`src/rtl/cpu_pkg.sv`:
```
// cpu_pkg: control FSM states and instruction class encodings shared by the control path.
package cpu_pkg;
  typedef enum logic [3:0] {
    ST_FETCH  = 4'd0,
    ST_DECODE = 4'd1,
    ST_EXEC   = 4'd2,
    ST_ALU_WB = 4'd3,
    ST_ADR_HI = 4'd4,
    ST_ADR_LO = 4'd5,
    ST_MEM_RD = 4'd6,
    ST_MEM_WR = 4'd7,
    ST_JMP    = 4'd8,
    ST_IMM    = 4'd9,
    ST_LD_WB  = 4'd10
  } state_t;
  // Non-ALU classes carry their ir[7:5] opcode as the encoding; any ir[7]=1 is ALU.
  typedef enum logic [2:0] {
    CLS_LDA = 3'b000,
    CLS_STA = 3'b001,
    CLS_JMP = 3'b010,
    CLS_LDI = 3'b011,
    CLS_ALU = 3'b100
  } instr_class_t;
endpackage

```
`src/rtl/instr_decoder.sv`:
```
// instr_decoder: combinational map from instruction byte 0 to its instruction class.
module instr_decoder
  import cpu_pkg::*;
(
  input  logic [7:0]   ir,
  output instr_class_t cls
);
  logic unused_bits;
  assign unused_bits = ^ir[4:0];
  assign cls = ir[7] ? CLS_ALU : instr_class_t'(ir[7:5]);
endmodule

```
`src/rtl/control_unit.sv`:
```
// control_unit: multi-cycle instruction sequencer driving the datapath strobes.
module control_unit
  import cpu_pkg::*;
(
  input  logic       clk,
  input  logic       rst,
  input  logic [7:0] ir,
  input  logic       jump_taken,
  output logic       cen_PC,
  output logic       ld_PC,
  output logic       ld_IR,
  output logic       ld_DI,
  output logic       ld_TR_12_8,
  output logic       ld_TR_7_0,
  output logic       ld_ALU,
  output logic       sel_ALU_src_reg1,
  output logic       sel_ALU_src_TR,
  output logic       ld_CZN,
  output logic       sel_CZN_src_RF,
  output logic       sel_CZN_src_ALU,
  output logic       sel_MEM_src_PC,
  output logic       sel_MEM_src_TR,
  output logic       mem_write,
  output logic       write_reg_en,
  output logic       sel_IR_3_2,
  output logic       sel_IR_4_3,
  output logic       sel_RF_write_src_TR_7_0,
  output logic       sel_writeSRC_reg1,
  output logic       sel_writeSRC_ALU
);
  state_t       state_q, state_d;
  instr_class_t cls;
  instr_decoder u_dec (.ir(ir), .cls(cls));
  always_ff @(posedge clk or posedge rst)
    if (rst) state_q <= ST_FETCH;
    else     state_q <= state_d;
  always_comb begin
    state_d = ST_FETCH;
    case (state_q)
      ST_FETCH:  state_d = ST_DECODE;
      ST_DECODE: state_d = cls == CLS_ALU ? ST_EXEC : cls == CLS_LDI ? ST_IMM : ST_ADR_HI;
      ST_EXEC:   state_d = ST_ALU_WB;
      ST_ADR_HI: state_d = ST_ADR_LO;
      ST_ADR_LO: state_d = cls == CLS_STA ? ST_MEM_WR : cls == CLS_JMP ? ST_JMP : ST_MEM_RD;
      ST_MEM_RD: state_d = ST_LD_WB;
      ST_IMM:    state_d = ST_LD_WB;
      default:   state_d = ST_FETCH;
    endcase
  end
  // Reset gates the decode so FETCH strobes stay low while rst is held.
  always_comb begin
    {cen_PC, ld_PC, ld_IR, ld_DI, ld_TR_12_8, ld_TR_7_0, ld_ALU, sel_ALU_src_reg1,
     sel_ALU_src_TR, ld_CZN, sel_CZN_src_RF, sel_CZN_src_ALU, sel_MEM_src_PC,
     sel_MEM_src_TR, mem_write, write_reg_en, sel_IR_3_2, sel_IR_4_3,
     sel_RF_write_src_TR_7_0, sel_writeSRC_reg1, sel_writeSRC_ALU} = '0;
    if (!rst)
      case (state_q)
        ST_FETCH:  {sel_MEM_src_PC, ld_IR, ld_DI, cen_PC} = '1;
        ST_EXEC:   {sel_ALU_src_reg1, ld_ALU, ld_CZN, sel_CZN_src_ALU} = '1;
        ST_ALU_WB: {sel_IR_3_2, sel_writeSRC_ALU, write_reg_en} = '1;
        ST_ADR_HI: {sel_MEM_src_PC, ld_TR_12_8, cen_PC} = '1;
        ST_ADR_LO: {sel_MEM_src_PC, ld_TR_7_0, cen_PC} = '1;
        ST_MEM_RD: {sel_MEM_src_TR, ld_TR_7_0} = '1;
        ST_MEM_WR: {sel_MEM_src_TR, mem_write} = '1;
        ST_JMP:    ld_PC = jump_taken;
        ST_IMM:    {sel_MEM_src_PC, ld_TR_7_0, cen_PC} = '1;
        ST_LD_WB:  {sel_IR_4_3, sel_RF_write_src_TR_7_0, write_reg_en, ld_CZN, sel_CZN_src_RF} = '1;
        default:   ;
      endcase
  end
endmodule

```
`config.mk`:
```
export PLATFORM = ihp-sg13g2
export DESIGN_NAME = control_unit
export DESIGN_NICKNAME = d
export VERILOG_FILES = /design/src/rtl/cpu_pkg.sv /design/src/rtl/instr_decoder.sv /design/src/rtl/control_unit.sv
export SDC_FILE = /design/constraint.sdc
export NUM_CORES = 1
export LEC_CHECK = 0
export ABC_AREA = 1
export BUFFER_PORTS_ARGS = -buffer_cell sg13g2_buf_2
export CORE_AREA = 18 18 81 84
export DETAILED_ROUTE_END_ITERATION = 7
export DIE_AREA = 0 0 99 102
export HOLD_SLACK_MARGIN = 0.05
export PLACE_DENSITY = 0.55
export SLEW_MARGIN = 25
export SYNTH_ARGS = -nofsm -noshare
export SYNTH_HDL_FRONTEND = slang
export SYNTH_HIERARCHICAL = 1
export SYNTH_SLANG_ARGS = --single-unit
```
`constraint.sdc`:
```
create_clock -name clk -period 1.35 [get_ports clk]
set_input_delay 0 -clock clk [delete_from_list [all_inputs] [get_ports clk]]
set_output_delay 0 -clock clk [all_outputs]
set_load 0.05 [all_outputs]
```
==> results.txt <==
Port Buf Inserts - 24
Largest regs - state_q: 4 flops
CTS Buf Count - 3
die area - 0.0101 mm²
Overflow after GRT - 0
status - finished, final reports clean
layout cell share with drive strength beyond 1 - 38.3%
drt wl/cell - 17.8 µm
hold buffer count at CTS - 0
top-area cell type share of the netlist area - 22.6%
top-count cell post-synth - nor2_1
endpoints failing hold - 0
relative slew slack - 94.3%
final-report max-slew violation count - 0
Finished Core Util - 26.1%
P per Cell Area - 853 mW/mm²
setup bufs post-CTS - 0
fmax - 1030 MHz
worst min path class - in2reg
largest register by flop count - state_q
first-pass GRT wire length - 3120 µm
Worst-path clk slew - 0.03 ns
Crit Path Max Fanout - 6
H-tree levels - 1
#FFs+latches synth - 4
CTS tree - done
DP Area - 0.00102 mm²
Ys Warns - 4
Final #Nets - 120
required time worst endpoint - 1.35 ns
Reg area - 196 µm²
ant diodes - 0
area of the multi-input gates - 484 µm²
n_taps - 0
Core ar. - 0.00401 mm²
Main synth FF type - dfrbpq_1
Synth top cells by count - 19 x nor2_1, 12 x nand2_1, 10 x buf_1
First-pass DRT Iterations - 4
Total GRT Usage - 2.80%
count of cells resized by post-cts repair - 0
initial antenna violation count - 0
DRT Wirelength - 1900 µm
Post-Syn Instances - 89
Die Height - 102 µm
Largest register FFs - 4
number of max-cap violations - 0
vias in the first global route - 549
post-synthesis sequential area ratio - 22.6%
Die Wd - 99 µm
clock skew - 0.00306 ns
kind of critical path - reg2out
Clock Latency Late Sink - 0.14 ns
Cell variety after synth - 17
Antenna Nets Post-Route - 0
FILL cells - 301
Vias - 516
Sink Count - 4
via/cell ratio - 4.82
Clock Tree Buf Depth - 2
DRC - 0
fin crit share - 72.1%
P&R area growth vs syn - 20.7%
pin count of the biggest net entering global routing - 9
minimum clock period - 0.973 ns
initial drt markers - 45
setup TNS - 0 ns
final instance area - 0.00105 mm²
CP Launch Type - register
Root Buffer - buf_2
HPWL Detailed - 1660 µm
LEAKAGE - 187 nW
Finish-stage setup viols - 0
area leader, netlist - dfrbpq_1
VDD IR max - 4550 µV
element type at the critical path end - output port
number of cell rows - 17
Top Ports - 32
Area contributors post-synth - dfrbpq_1 23%, nor2_1 16%, nand2_1 10%
placer congestion estimate - 0.476
synthesized area - 867 µm²
RSZ-0062 raised after global routing - false
max-fanout violation count - 0
Mapped Avg Cell Area - 9.74 µm²
worst-margin pin slew - 0.143 ns
Initial Utilization - 21.6%
Worst Path Arrival - 0.97 ns
[critical path, stage by stage (launching register included)]
cell and delay [ns]:
dfrbpq_1 0.23, inv_4 0.04, nand2_2 0.09, nor2_2 0.15, nor2_1 0.06, a21oi_1 0.10, buf_2 0.17
[power by group]
group / internal (W) / total, W / switching (W)
Clock: 0.0000433 / 0.0000721 / 0.0000286
Sequential: 0.000236 / 0.000282 / 0.0000457
Combinational: 0.000154 / 0.000539 / 0.000385
[final cells by class]
class | count | area share (%)
inverters | 16 | 10.2
multi-input cells | 58 | 46.3
clock buffers | 3 | 2.60
tie cells | 2 | 1.39
repair buffers | 24 | 20.8
flip-flops and latches | 4 | 18.7
[layout by cell type, fill, tap and decap left out, drive strengths merged]
cell / n
nand3: 9
nand2: 14
nor2: 23
nand2b: 1
nor3: 5
a21oi: 3
inv: 16
dfrbpq: 4
tielo: 2
nor2b: 2
o21ai: 1
buf: 27
[per-stage QoR]
step | setup WS, ns | hold slack (ns) | power, W | instances
floorplan | 0.228 | 0.122 | 0.000703 | 90
global placement | 0.525 | 0.250 | 0.000830 | 104
detailed placement | 0.520 | 0.257 | 0.000826 | 104
CTS | 0.366 | 0.161 | 0.000900 | 107
global route | 0.261 | 0.182 | 0.000965 | 107
finish | 0.377 | 0.160 | 0.000893 | 107
[layer usage]
layer	GRT usage (%)	routed length, µm
Metal2	7.90	1160
Metal3	3.72	730
Metal4	0	10
Metal5	0	0
[logic make-up after synthesis]
logic type / count (synthesis) / synth area share [%]
compound gates: 4 / 4.18
buf+inv: 26 / 20.7
other cells: 1 / 0.837
simple gates: 54 / 51.7
flops: 4 / 22.6
[final timing paths]
kind / depth (start not counted) / endpoint / startpoint / slack [ns]
worst max-delay path: 6 / sel_MEM_src_PC / state_q[3] / 0.38
worst max register to register: 5 / state_q[0] / state_q[3] / 0.59
worst min-delay path: 4 / state_q[3] / ir[7] / 0.16
min in group asynchronous: 2 / state_q[2] / rst / 0.17
worst min register to register: 4 / state_q[2] / state_q[0] / 0.45
max in group asynchronous: 2 / state_q[3] / rst / 1.15
No activity file was read; power rests on OpenSTA's default activity.
